--- src/rtl/leg_pkg.sv ---
// Shared types and constants for the LEG fetch/issue path and its opcode decoders.
package leg_pkg;

    typedef enum logic [2:0] {
        ST_IDLE  = 3'd0,
        ST_F0    = 3'd1,
        ST_F1    = 3'd2,
        ST_F2    = 3'd3,
        ST_F3    = 3'd4,
        ST_CAPT  = 3'd5,
        ST_ISSUE = 3'd6,
        ST_HALT  = 3'd7
    } leg_fetch_state_t;

    // Byte positions inside one 4-byte LEG instruction
    localparam int LEG_B_OP  = 0;
    localparam int LEG_B_A1  = 1;
    localparam int LEG_B_A2  = 2;
    localparam int LEG_B_DST = 3;

    localparam int LEG_INSTR_BYTES = 4;

    // Operand-source flags live in the top two opcode bits
    localparam int IMM_A_BIT = 7;
    localparam int IMM_B_BIT = 6;

    localparam logic [5:0] LEG_HALT_CODE = 6'h3F;

    // Byte offset from pc that a fetch state reads; zero for non-fetch states
    function automatic logic [1:0] fetch_offset(input leg_fetch_state_t s);
        logic [1:0] off;
        off = 2'd0;
        case (s)
            ST_F0:   off = 2'(LEG_B_OP);
            ST_F1:   off = 2'(LEG_B_A1);
            ST_F2:   off = 2'(LEG_B_A2);
            ST_F3:   off = 2'(LEG_B_DST);
            default: off = 2'd0;
        endcase
        return off;
    endfunction

    function automatic logic is_fetch_state(input leg_fetch_state_t s);
        return (s == ST_F0) || (s == ST_F1) || (s == ST_F2) || (s == ST_F3);
    endfunction

endpackage

--- src/rtl/leg_imm_decode.sv ---
// Opcode flag decode shared by the fetch sequencer and the execute-side decoder.
module leg_imm_decode
    import leg_pkg::*;
(
    input  logic [7:0] op_code,
    output logic       imm_a,
    output logic       imm_b,
    output logic       is_halt
);

    // Pure wiring of the operand-source flags plus HALT match on the low six bits
    always_comb begin
        imm_a   = op_code[IMM_A_BIT];
        imm_b   = op_code[IMM_B_BIT];
        is_halt = (op_code[5:0] == LEG_HALT_CODE);
    end

endmodule

--- src/rtl/leg_fetch_sequencer.sv ---
// Multi-cycle fetch/issue controller: reads four program bytes, holds the
// instruction under a valid/ready handshake and owns the PC.
//
// state    | meaning
// ---------+--------------------------------------------------------------
// IDLE     | waiting for run, no program reads
// F0..F3   | read byte k at pc+k; in Fk (k>=1) capture byte k-1
// CAPT     | capture the last (dest) byte, no read
// ISSUE    | exec_valid high, fields frozen until exec_ready
// HALT     | HALT retired; no reads, pc frozen, exit only through rst
module leg_fetch_sequencer
    import leg_pkg::*;
#(
    parameter int PC_WIDTH   = 8,
    parameter int DATA_WIDTH = 8
) (
    input  logic                  clk,
    input  logic                  rst,
    input  logic                  run,
    output logic                  prog_rd_en,
    output logic [PC_WIDTH-1:0]   prog_addr,
    input  logic [DATA_WIDTH-1:0] prog_data,
    output logic [7:0]            op_code,
    output logic [DATA_WIDTH-1:0] arg1,
    output logic [DATA_WIDTH-1:0] arg2,
    output logic [DATA_WIDTH-1:0] dest,
    output logic                  imm_a,
    output logic                  imm_b,
    output logic                  exec_valid,
    input  logic                  exec_ready,
    input  logic                  branch_taken,
    input  logic [PC_WIDTH-1:0]   branch_target,
    output logic [PC_WIDTH-1:0]   pc,
    output logic                  halted
);

    leg_fetch_state_t      state_q;
    leg_fetch_state_t      state_d;
    logic [PC_WIDTH-1:0]   pc_d;
    logic                  rd_en_d;
    logic [PC_WIDTH-1:0]   addr_d;
    logic                  is_halt;
    logic                  xfer;

    leg_imm_decode u_imm_decode (
        .op_code (op_code),
        .imm_a   (imm_a),
        .imm_b   (imm_b),
        .is_halt (is_halt)
    );

    // exec_valid mirrors ISSUE, so the handshake never depends combinationally on exec_ready
    assign xfer = (state_q == ST_ISSUE) && exec_ready;

    // Next state, next pc, and the read strobe/address the next state will present
    always_comb begin
        state_d = state_q;
        pc_d    = pc;
        case (state_q)
            ST_IDLE:  if (run) state_d = ST_F0;
            ST_F0:    state_d = ST_F1;
            ST_F1:    state_d = ST_F2;
            ST_F2:    state_d = ST_F3;
            ST_F3:    state_d = ST_CAPT;
            ST_CAPT:  state_d = ST_ISSUE;
            ST_ISSUE: begin
                if (xfer) begin
                    if (is_halt) begin
                        state_d = ST_HALT;
                    end else begin
                        state_d = ST_F0;
                        pc_d    = branch_taken ? branch_target
                                               : pc + PC_WIDTH'(LEG_INSTR_BYTES);
                    end
                end
            end
            ST_HALT:  state_d = ST_HALT;
            default:  state_d = ST_IDLE;
        endcase
        rd_en_d = is_fetch_state(state_d);
        addr_d  = rd_en_d ? pc_d + PC_WIDTH'(fetch_offset(state_d)) : prog_addr;
    end

    // State, pc, registered outputs and instruction field capture
    always_ff @(posedge clk) begin
        if (rst) begin
            state_q    <= ST_IDLE;
            pc         <= '0;
            prog_rd_en <= 1'b0;
            prog_addr  <= '0;
            op_code    <= '0;
            arg1       <= '0;
            arg2       <= '0;
            dest       <= '0;
            exec_valid <= 1'b0;
            halted     <= 1'b0;
        end else begin
            state_q    <= state_d;
            pc         <= pc_d;
            prog_rd_en <= rd_en_d;
            prog_addr  <= addr_d;
            exec_valid <= (state_d == ST_ISSUE);
            if (xfer && is_halt) halted <= 1'b1;
            // Read data trails the strobe by one cycle, so each state captures the previous byte
            case (state_q)
                ST_F1:   op_code <= prog_data[7:0];
                ST_F2:   arg1    <= prog_data;
                ST_F3:   arg2    <= prog_data;
                ST_CAPT: dest    <= prog_data;
                default: ;
            endcase
        end
    end

endmodule

--- config.mk ---
export PLATFORM = ihp-sg13g2
export DESIGN_NAME = leg_fetch_sequencer
export DESIGN_NICKNAME = d
export VERILOG_FILES = /design/src/rtl/leg_pkg.sv /design/src/rtl/leg_imm_decode.sv /design/src/rtl/leg_fetch_sequencer.sv
export SDC_FILE = /design/constraint.sdc
export NUM_CORES = 1
export LEC_CHECK = 0
export BUFFER_PORTS_ARGS = -buffer_cell sg13g2_buf_2
export CAP_MARGIN = 10
export CORE_AREA = 17 17 112 124
export DETAILED_ROUTE_END_ITERATION = 12
export DIE_AREA = 0 0 129 141
export PLACE_DENSITY = 0.81
export SLEW_MARGIN = 20
export SYNTH_ARGS = -nofsm -noshare
export SYNTH_HDL_FRONTEND = slang
export SYNTH_SLANG_ARGS = --single-unit
--- constraint.sdc ---
create_clock -name clk -period 1.95 [get_ports clk]
set_input_delay 0 -clock clk [delete_from_list [all_inputs] [get_ports clk]]
set_output_delay 0 -clock clk [all_outputs]
set_load 0.01 [all_outputs]
==> flow_metrics.tcl, run 1 <==
set metrics [dict create \
    status "completed" \
    grtUsageTotal_pct 8.663 \
    clk_path_buf_depth 2 \
    gr-max-usage-layer "Metal2" \
    fin_nets 496 \
    cp-end-kind "flip-flop" \
    synthCells 327 \
    fillCellCount 521 \
    grt_pass1_vias 2737 \
    htree_levels 3 \
    dp_slack_ns 0.3740 \
    postCtsSetupRepairBufs 0 \
    drive_above_1_share_pct 21.26 \
    seqCellArea_um2 2645 \
    layout_setup_ws_ns 0.3379 \
    antenna_found_initial 0 \
    hp-class "in2reg" \
    cts_tree "built" \
    wl_um 11210 \
    layout_common_cells "buf_2 (73), nand2_1 (71), dfrbpq_1 (54), tiehi (54), a21oi_1 (51)" \
    syn_area_per_cell_um2 15.74 \
    ir_drop_mv 3.205 \
    route.detailed.drc 0 \
    die_area_um2 18190 \
    synth_flop_cell "dfrbpq_1" \
    ys.warnings.count 1 \
    finalMaxSlewViolations 0 \
    diodes 0 \
    finalSetupViolations 0 \
    place_hpwl_um 8907 \
    cts_made_buffers 9 \
    p_leak_nw 222.7 \
    drt-pass1-iter-count 4 \
    maxCapViolCount 0 \
    cts_sinks 54 \
    grt_overflow 0 \
    die_w_um 129 \
    vias 2684 \
    die_h_um 141 \
    start_kind "flip-flop" \
    relSlewSlack_pct 86.66 \
    coreArea_um2 9651 \
    cts.clk_slew.worst_paths_ns 0.05 \
    required_ns 2.07 \
    crit_arrival_ns 1.73 \
    drtAntennaViolNets 0 \
    drv_fanout 0 \
    grt_util_metal4_pct 0.1783 \
    metal2_usage_pct 23.56 \
    multi_input_area_um2 2261 \
    finalHoldViolations 0 \
    final_common_cell "buf_2" \
    worst_pin_slew_ns 0.3345 \
    power_density_nw_per_um2 340.8 \
    fin_crit_sh_pct 82.67 \
    clk-insertion-delay-late_ns 0.24 \
    ctsHoldBuffers 10 \
    taps 0 \
    final_cell_area_um2 6456 \
    final.setup.tns_ns 0 \
    vias_per_cell 5.651 \
    syn_to_final_growth_pct 25.46 \
    synth_seq_cells 54 \
    cts_resized 0 \
    max_freq_ghz 0.6203 \
    metal3_usage_pct 12.13 \
    initial_utilization_pct 53.32 \
    fin_crit_ns 1.612 \
    wire_per_inst_um 23.61 \
    yosysUniqueCellTypes 39 \
    synthesis.area_um2 5146 \
    grt_pass1_wl_um 17580 \
    rsz0062_at_grt "no" \
    worstSetupPathType "reg2reg" \
    portBuffers 73 \
    drt_iter0_drc 180 \
    gp_congestion 0.4997 \
    rows 27 \
    skew_ns 0.006817 \
    ys_seq_area_share_pct 51.41 \
    cts_root_buf "buf_4" \
    ioPinCount 74 \
    grt_start_max_net_pins 9 \
    path_max_fanout 8 \
    dpl_cell_area_um2 6151 \
]
==> stage by stage <==
step | instances | hold slack (ns) | power (W) | util, %
after floorplan | 380 | 0.1058 | 0.001712 | -
after global placement | 454 | 0.1667 | 0.001794 | 63.73
after detailed placement | 454 | 0.1752 | 0.001799 | 63.73
after CTS | 475 | 0.04222 | 0.002211 | 66.89
after global routing | 475 | 0.04507 | 0.002280 | 66.89
final | 475 | 0.05255 | 0.002200 | 66.89
==> layout make-up <==
cell class / count / area share [%]
tie: 54 / 6.071
multi-input combinational: 245 / 35.02
clock inverter: 2 / 0.1686
inverter: 9 / 0.8151
timing repair buffer: 102 / 14.92
sequential: 54 / 40.98
clock buffer: 9 / 2.024
==> worst max-delay path: stages (launching register included) <==
cell and delay (ns):
dfrbpq_1 0.26, nor2b_2 0.19, nand3_1 0.28, o21ai_1 0.21, a21o_2 0.19, nand2_1 0.12, nor3_1 0.17, nor3_1 0.08
==> synth_stat cells (2+ instances only) <==
master    number  area (µm²)
nand2_2        2       21.77
buf_4          2       29.03
nand3b_1       2       25.40
buf_8          2       47.17
nor2_1        21       152.4
nor4_1         5       54.43
and2_1         6       54.43
buf_1         13       94.35
and3_1         4       50.80
nand2b_1       3       27.22
nor4_2         4       87.09
a221oi_1       5       72.58
nand3_1       10       90.72
nor3_1        18       163.3
inv_1          7       38.10
nor3_2         2       32.66
dfrbpq_1      54        2645
a21oi_1       51       462.7
inv_2          2       14.52
nand2_1       71       515.3
o21ai_1       20       181.4
nand2b_2       2       29.03
nor2b_1        4       36.29
nor2b_2        2       25.40
==> state kept, by name, indices dropped and copies added, names as in the netlist <==
| register | count |
|---|---|
| exec_valid | 1 |
| state_q | 3 |
| arg2 | 8 |
| prog_addr | 8 |
| arg1 | 8 |
| op_code | 8 |
| prog_rd_en | 1 |
| halted | 1 |
| pc | 8 |
| dest | 8 |
==> final timing paths <==
path / slack (ns) / cells after the start / end / from
worst min-delay path: 0.05 / 5 / state_q[0]$_SDFF_PP0_ / run
worst max-delay path: 0.34 / 7 / prog_addr[2]$_SDFFE_PP0P_ / state_q[1]$_SDFF_PP0_
worst min register to register: 0.30 / 2 / halted$_SDFFE_PP0P_ / halted$_SDFFE_PP0P_
worst max register to register: 0.34 / 7 / prog_addr[2]$_SDFFE_PP0P_ / state_q[1]$_SDFF_PP0_
==> where the power goes <==
part	internal (W)	switching [W]
logic	0.0000881	0.000136
registers	0.00155	0.0000181
clock network	0.000173	0.000234
total	0.00181	0.000388
==> logic make-up after synthesis <==
family / share of synthesized area (%)
muxes: 0.3526
xor gates and xnor gates: 0.2821
DFF: 51.41
and+or+nand+nor: 28.63
other: 0.1410
buffers and inverters: 4.513
AOI/OAI and AO/OA: 14.67
==> routing by layer <==
| metal | part of all wire (%) | wire, µm |
|---|---|---|
| Metal2 | 57 | 6411 |
| Metal3 | 40 | 4522 |
| Metal4 | 2.5 | 280 |
| Metal5 | 0 | 0 |
Note: power is estimated with default switching activity, not from simulation.
==> inputs of run 2 (changes only) <==
--- a/config.mk
+++ b/config.mk
@@ -7,10 +7,10 @@
 export LEC_CHECK = 0
 export BUFFER_PORTS_ARGS = -buffer_cell sg13g2_buf_2
 export CAP_MARGIN = 10
-export CORE_AREA = 17 17 112 124
+export CORE_AREA = 17 17 116 129
 export DETAILED_ROUTE_END_ITERATION = 12
-export DIE_AREA = 0 0 129 141
-export PLACE_DENSITY = 0.81
+export DIE_AREA = 0 0 133 146
+export PLACE_DENSITY = 0.79
 export SLEW_MARGIN = 20
 export SYNTH_ARGS = -nofsm -noshare
 export SYNTH_HDL_FRONTEND = slang
==> constraint.sdc (replaced) <==
create_clock -name clk -period 1.4 [get_ports clk]
set_input_delay 0 -clock clk [delete_from_list [all_inputs] [get_ports clk]]
set_output_delay 0 -clock clk [all_outputs]
set_load 0.01 [all_outputs]
==> run 2 against run 1 <==
Flip-flop and latch count stayed put. Critical path type unchanged. Global-route usage is 0.086 points higher. First-iteration DRC count is 34% higher. The flow now finishes with violations (setup timing). Via count is 12% higher. Clock skew is 0.0051 ns higher. Combinational power is 64% higher. Final cell count is 11% higher. Worst setup slack worse by 0.45 ns.
==> flow_metrics.tcl, run 2 (synthesis gave the netlist of run 1 again) <==
set metrics [dict create \
    grt_pass1_wl_um 19020 \
    status "finished with violations" \
    die_h_um 146 \
    power_frac_clock_pct 18.3 \
    highest_layer "Metal5" \
    maxCapViolCount 0 \
    crit_arrival_ns 1.63 \
    cts_root_buf "buf_4" \
    grt_start_max_net_pins 9 \
    p_seq_share_pct 69.9 \
    drt-pass1-iter-count 4 \
    vias_per_cell 5.705 \
    finalMaxSlewViolations 0 \
    drv_fanout 0 \
    worst_pin_slew_ns 0.2997 \
    ioPinCount 74 \
    cell_internal_pwr_w 0.002563 \
    cts_tree "built" \
    dpl_cell_area_um2 6321 \
    fin_crit_ns 1.508 \
    skew_ns 0.01188 \
    layout_common_cells "buf_2 (80), nand2_1 (70), buf_1 (59), tiehi (54)" \
    cts_made_buffers 9 \
    die_area_um2 19420 \
    final_common_cell "buf_2" \
    clk_path_buf_depth 2 \
    finalHoldViolations 0 \
    taps 0 \
    p_leak_nw 268.6 \
    drt_iter0_drc 241 \
    syn_to_final_growth_pct 35.47 \
    wire_per_inst_um 23.67 \
    cts_sinks 54 \
    place_hpwl_um 9074 \
    required_ns 1.53 \
    drive_above_1_share_pct 24.38 \
    rows 29 \
    grtUsageTotal_pct 8.749 \
    antenna_found_initial 0 \
    cts.clk_slew.worst_paths_ns 0.05 \
    path_max_fanout 6 \
    die_w_um 133 \
    fin_crit_sh_pct 107.7 \
    portBuffers 73 \
    relSlewSlack_pct 88.05 \
    cp-end-kind "flip-flop" \
    coreArea_um2 10790 \
    fin_nets 546 \
    grt_overflow 0 \
    layout_setup_ws_ns -0.1076 \
    final_cell_area_um2 6971 \
    wl_metal4_um 999 \
    combinationalPowerShare_pct 11.8 \
    power.switching_w 0.0005599 \
    violations "setup timing" \
    finalSetupViolations 5 \
    p_total_w 0.003123 \
    metal2Wirelength_um 6428 \
    ir_drop_mv 4.403 \
    initial_utilization_pct 47.70 \
    power_density_nw_per_um2 448.0 \
    gp_congestion 0.5246 \
    vias 2995 \
    clk-insertion-delay-late_ns 0.25 \
    wl_metal3_um 4979 \
    max_freq_ghz 0.6633 \
    netSwitchingFraction_pct 17.93 \
    drtAntennaViolNets 0 \
    diodes 0 \
    worstSetupPathType "reg2reg" \
    rsz0062_at_grt "yes" \
    htree_levels 3 \
    start_kind "flip-flop" \
    route.detailed.drc 0 \
    wl_um 12430 \
    hp-class "in2reg" \
    grt_pass1_vias 2943 \
]
==> run 2: worst max-delay path: stages, from the launching register on <==
cell and delay, ns:
dfrbpq_1 0.19, and4_2 0.21, nand2b_2 0.09, a221oi_1 0.23, buf_1 0.14, nand3_1 0.14, or2_1 0.17, nor4_2 0.15
nor4_2 0.07
==> run 2: power by group through the flow <==
| stage | Sequential, W | Combinational, W | Clock, W |
|---|---|---|---|
| finish | 0.00218 | 0.000367 | 0.000571 |
| global route | 0.00218 | 0.000407 | 0.000657 |
| CTS | 0.00218 | 0.000335 | 0.000592 |
| detailed placement | 0.00221 | 0.000314 | 0 |
| global placement | 0.00221 | 0.000309 | 0 |
| floorplan | 0.00222 | 0.000165 | 0 |
==> run 2: per-stage QoR <==
stage          setup TNS, ns  hold WS, ns  util [%]  setup slack, ns  instances
2_1_floorplan              0       0.1058         -         0.003771        380
3_3_place_gp         -0.2027       0.2061     58.60          -0.1078        475
3_5_place_dp         -0.4332       0.2086     58.60          -0.1787        475
4_1_cts             -0.03314     0.009035     62.86         -0.03314        511
5_1_grt              -0.8007      0.04688     64.63          -0.2019        525
6_report             -0.3258      0.04576     64.63          -0.1076        525
==> run 2: per-layer routing <==
metal | vias up | global-route usage (%)
Metal2 | 1339 | 23.47
Metal1 | 1514 | -
Metal3 | 140 | 12.27
Metal5 | - | 0
Metal4 | 2 | 0.6461
==> run 2: layout make-up <==
type	count	area, µm²
clock buffers	9	130.6
clock inverters	2	10.89
multi-input cells	245	2335
tie cells	54	391.9
flip-flops and latches	54	2653
inverters	9	54.43
fillers	578	3816
repair buffers	152	1395
==> run 2: repair_timing <==
| action | 4_1_cts | 5_1_grt |
|---|---|---|
| hold buffers | 9 | 0 |
| setup buffers | 16 | 14 |
| pin swaps | 12 | 15 |
| hold endpoints to repair | 36 | 0 |
| setup endpoints to repair | 6 | 8 |
| gates cloned | 0 | 0 |
| resized for setup | 7 | 20 |
==> run 2: final timing paths <==
check	startpoint	endpoint	slack, ns	cells past startpoint
min	exec_ready	exec_valid$_SDFF_PP0_	0.05	3
max	op_code[0]$_SDFFE_PP0P_	prog_addr[7]$_SDFFE_PP0P_	-0.11	8
max reg2reg	op_code[0]$_SDFFE_PP0P_	prog_addr[7]$_SDFFE_PP0P_	-0.11	8
min reg2reg	halted$_SDFFE_PP0P_	halted$_SDFFE_PP0P_	0.29	2
==> inputs of run 3 (changes only) <==
--- a/config.mk
+++ b/config.mk
@@ -7,10 +7,10 @@
 export LEC_CHECK = 0
 export BUFFER_PORTS_ARGS = -buffer_cell sg13g2_buf_2
 export CAP_MARGIN = 10
-export CORE_AREA = 17 17 116 129
+export CORE_AREA = 17 17 124 138
 export DETAILED_ROUTE_END_ITERATION = 12
-export DIE_AREA = 0 0 133 146
-export PLACE_DENSITY = 0.79
+export DIE_AREA = 0 0 141 155
+export PLACE_DENSITY = 0.69
 export SLEW_MARGIN = 20
 export SYNTH_ARGS = -nofsm -noshare
 export SYNTH_HDL_FRONTEND = slang
==> run 3 against run 2 <==
The run still ends with setup timing unresolved. Wire length is 3.0% lower. Sequential share of layout area is 0.29 points higher. Flip-flop and latch count stayed put. Critical endpoint is now prog_addr[2]$_SDFFE_PP0P_. Critical path depth is 4 higher. Combinational power is 2% lower. Fmax is 5.9% higher. Hold slack better by 0.015 ns. Highest routed layer is now Metal4. Non-clock buffer count is 5 lower. Largest cell class unchanged.
==> flow_metrics.tcl, run 3 (synthesis gave the netlist of run 1 again) <==
set metrics [dict create \
    gp_congestion 0.5240 \
    vias_per_cell 5.531 \
    ir_drop_mv 5.553 \
    fin_crit_sh_pct 101.7 \
    seqCellArea_um2 2649 \
    finalSetupViolations 2 \
    cts.clk_slew.worst_paths_ns 0.05 \
    finalHoldViolations 0 \
    required_ns 1.51 \
    die_w_um 141 \
    ioPinCount 74 \
    drv_fanout 0 \
    hp-class "in2reg" \
    cts_tree "built" \
    metal2Wirelength_um 6385 \
    wl_metal4_um 732 \
    wl_metal3_um 4936 \
    layout_common_cells "buf_2 (83), nand2_1 (71), tiehi (54), dfrbpq_1 (52), buf_1 (50)" \
    htree_levels 3 \
    rows 31 \
    vias 2876 \
    drtAntennaViolNets 0 \
    wl_um 12050 \
    route.detailed.drc 0 \
    grt_overflow 0 \
    diodes 0 \
    worst_pin_slew_ns 0.3195 \
    fin_crit_ns 1.423 \
    crit_arrival_ns 1.54 \
    drive_above_1_share_pct 23.65 \
    whs_path_depth 5 \
    coreArea_um2 12490 \
    final_common_cell "buf_2" \
    grt_start_max_net_pins 9 \
    rr_endpoint "prog_addr[2]$_SDFFE_PP0P_" \
    grt_pass1_vias 2857 \
    fin_nets 541 \
    rsz0062_at_grt "yes" \
    p_total_w 0.003105 \
    die_h_um 155 \
    place_hpwl_um 9369 \
    drt_iter0_drc 168 \
    cp-end-kind "flip-flop" \
    initial_utilization_pct 41.21 \
    max_freq_ghz 0.7026 \
    portBuffers 73 \
    place_inst 479 \
    final_cells 520 \
    r2r_slack_ns -0.02 \
    dpl_cell_area_um2 6367 \
    skew_ns 0.006103 \
    syn_to_final_growth_pct 34.27 \
    die_area_um2 21860 \
    path_max_fanout 4 \
    fillCellCount 718 \
    maxCapViolCount 0 \
    violations "setup timing" \
    multi_input_area_um2 2301 \
    status "finished with violations" \
    cts_made_buffers 9 \
    grt_pass1_wl_um 18760 \
    ff2ff_path_depth 12 \
    wire_per_inst_um 23.18 \
    clk-insertion-delay-late_ns 0.23 \
    start_kind "flip-flop" \
    min-delay-start "run" \
    antenna_found_initial 0 \
    finalMaxSlewViolations 0 \
    power_density_nw_per_um2 449.4 \
    cts_root_buf "buf_4" \
    cts_sinks 54 \
    final_cell_area_um2 6909 \
    layout_setup_ws_ns -0.02338 \
    taps 0 \
    p_leak_nw 379.4 \
    drt-pass1-iter-count 4 \
    worstSetupPathType "reg2reg" \
    r2r-start "state_q[0]$_SDFF_PP0_" \
    relSlewSlack_pct 87.26 \
    clk_path_buf_depth 2 \
    grtUsageTotal_pct 7.670 \
    hold_end "state_q[0]$_SDFF_PP0_" \
]
-- run 3: cell types whose count changed in the layout (fill, tap and decap cells not counted), moves of 2 or more --
| cell | delta |
|---|---|
| nor3_2 | -3 |
| dfrbpq_2 | -2 |
| buf_1 | -9 |
| buf_2 | +3 |
| nor3_1 | +3 |
| dfrbpq_1 | +2 |
-- run 3: worst max path at each step --
stage / startpoint / endpoint / cells after the start
2_1_floorplan: op_code[3]$_SDFFE_PP0P_ / prog_addr[7]$_SDFFE_PP0P_ / 8
3_3_place_gp: op_code[5]$_SDFFE_PP0P_ / prog_addr[7]$_SDFFE_PP0P_ / 7
3_5_place_dp: op_code[4]$_SDFFE_PP0P_ / prog_addr[7]$_SDFFE_PP0P_ / 7
4_1_cts: state_q[0]$_SDFF_PP0_ / prog_addr[7]$_SDFFE_PP0P_ / 7
5_1_grt: op_code[3]$_SDFFE_PP0P_ / prog_addr[5]$_SDFFE_PP0P_ / 9
6_report: state_q[0]$_SDFF_PP0_ / prog_addr[2]$_SDFFE_PP0P_ / 12
-- run 3: through the flow --
step / util, % / setup TNS, ns / hold slack (ns) / worst slack (ns)
after detailed placement: 50.99 / -0.3247 / 0.1825 / -0.1109
after floorplan: - / 0 / 0.1058 / 0.003771
final: 55.33 / -0.02864 / 0.06108 / -0.02338
after global routing: 55.33 / -0.4475 / 0.04249 / -0.1017
after CTS: 54.42 / -0.002562 / 0.04579 / -0.002562
after global placement: 50.99 / -0.09967 / 0.1819 / -0.05852
-- run 3: final cells by class --
| cell class | count | share of cell area [%] |
|---|---|---|
| flip-flops and latches | 54 | 38.34 |
| multi-input cells | 245 | 33.30 |
| repair buffers | 147 | 19.88 |
| tie cells | 54 | 5.672 |
| clock buffers | 9 | 1.891 |
| inverters | 9 | 0.7616 |
| clock inverters | 2 | 0.1576 |
-- run 3: power breakdown --
group	total, W	internal (W)	switching, W
Combinational	0.000361	0.000159	0.000202
Clock	0.000562	0.000242	0.000320
Sequential	0.00218	0.00216	0.0000210
-- run 3: critical path, cell delays in order, from the launching register on --
cell and delay, ns:
dfrbpq_2 0.19, nand2b_2 0.15, buf_8 0.11, nor4_2 0.17, a221oi_1 0.11, buf_2 0.11, buf_1 0.07, buf_1 0.06
buf_1 0.06, buf_1 0.07, buf_1 0.07, nor3_2 0.07, nor3_1 0.05
-- run 3: repair_timing --
action                                 in CTS  in global routing
hold buffers                               10                  0
resized for setup                           6                 10
setup endpoints to repair                   5                  8
pin swaps                                   9                 15
cloned                                      0                  0
setup buffers                              11                  9
endpoints found under the hold margin      33                  0
-- run 3: layer usage --
| layer | global-route usage, % | up-vias | share of wire, % |
|---|---|---|---|
| Metal5 | 0 | - | 0 |
| Metal4 | 0.1688 | 0 | 6.1 |
| Metal3 | 11.11 | 102 | 41 |
| Metal2 | 20.49 | 1268 | 53 |
| Metal1 | - | 1506 | - |
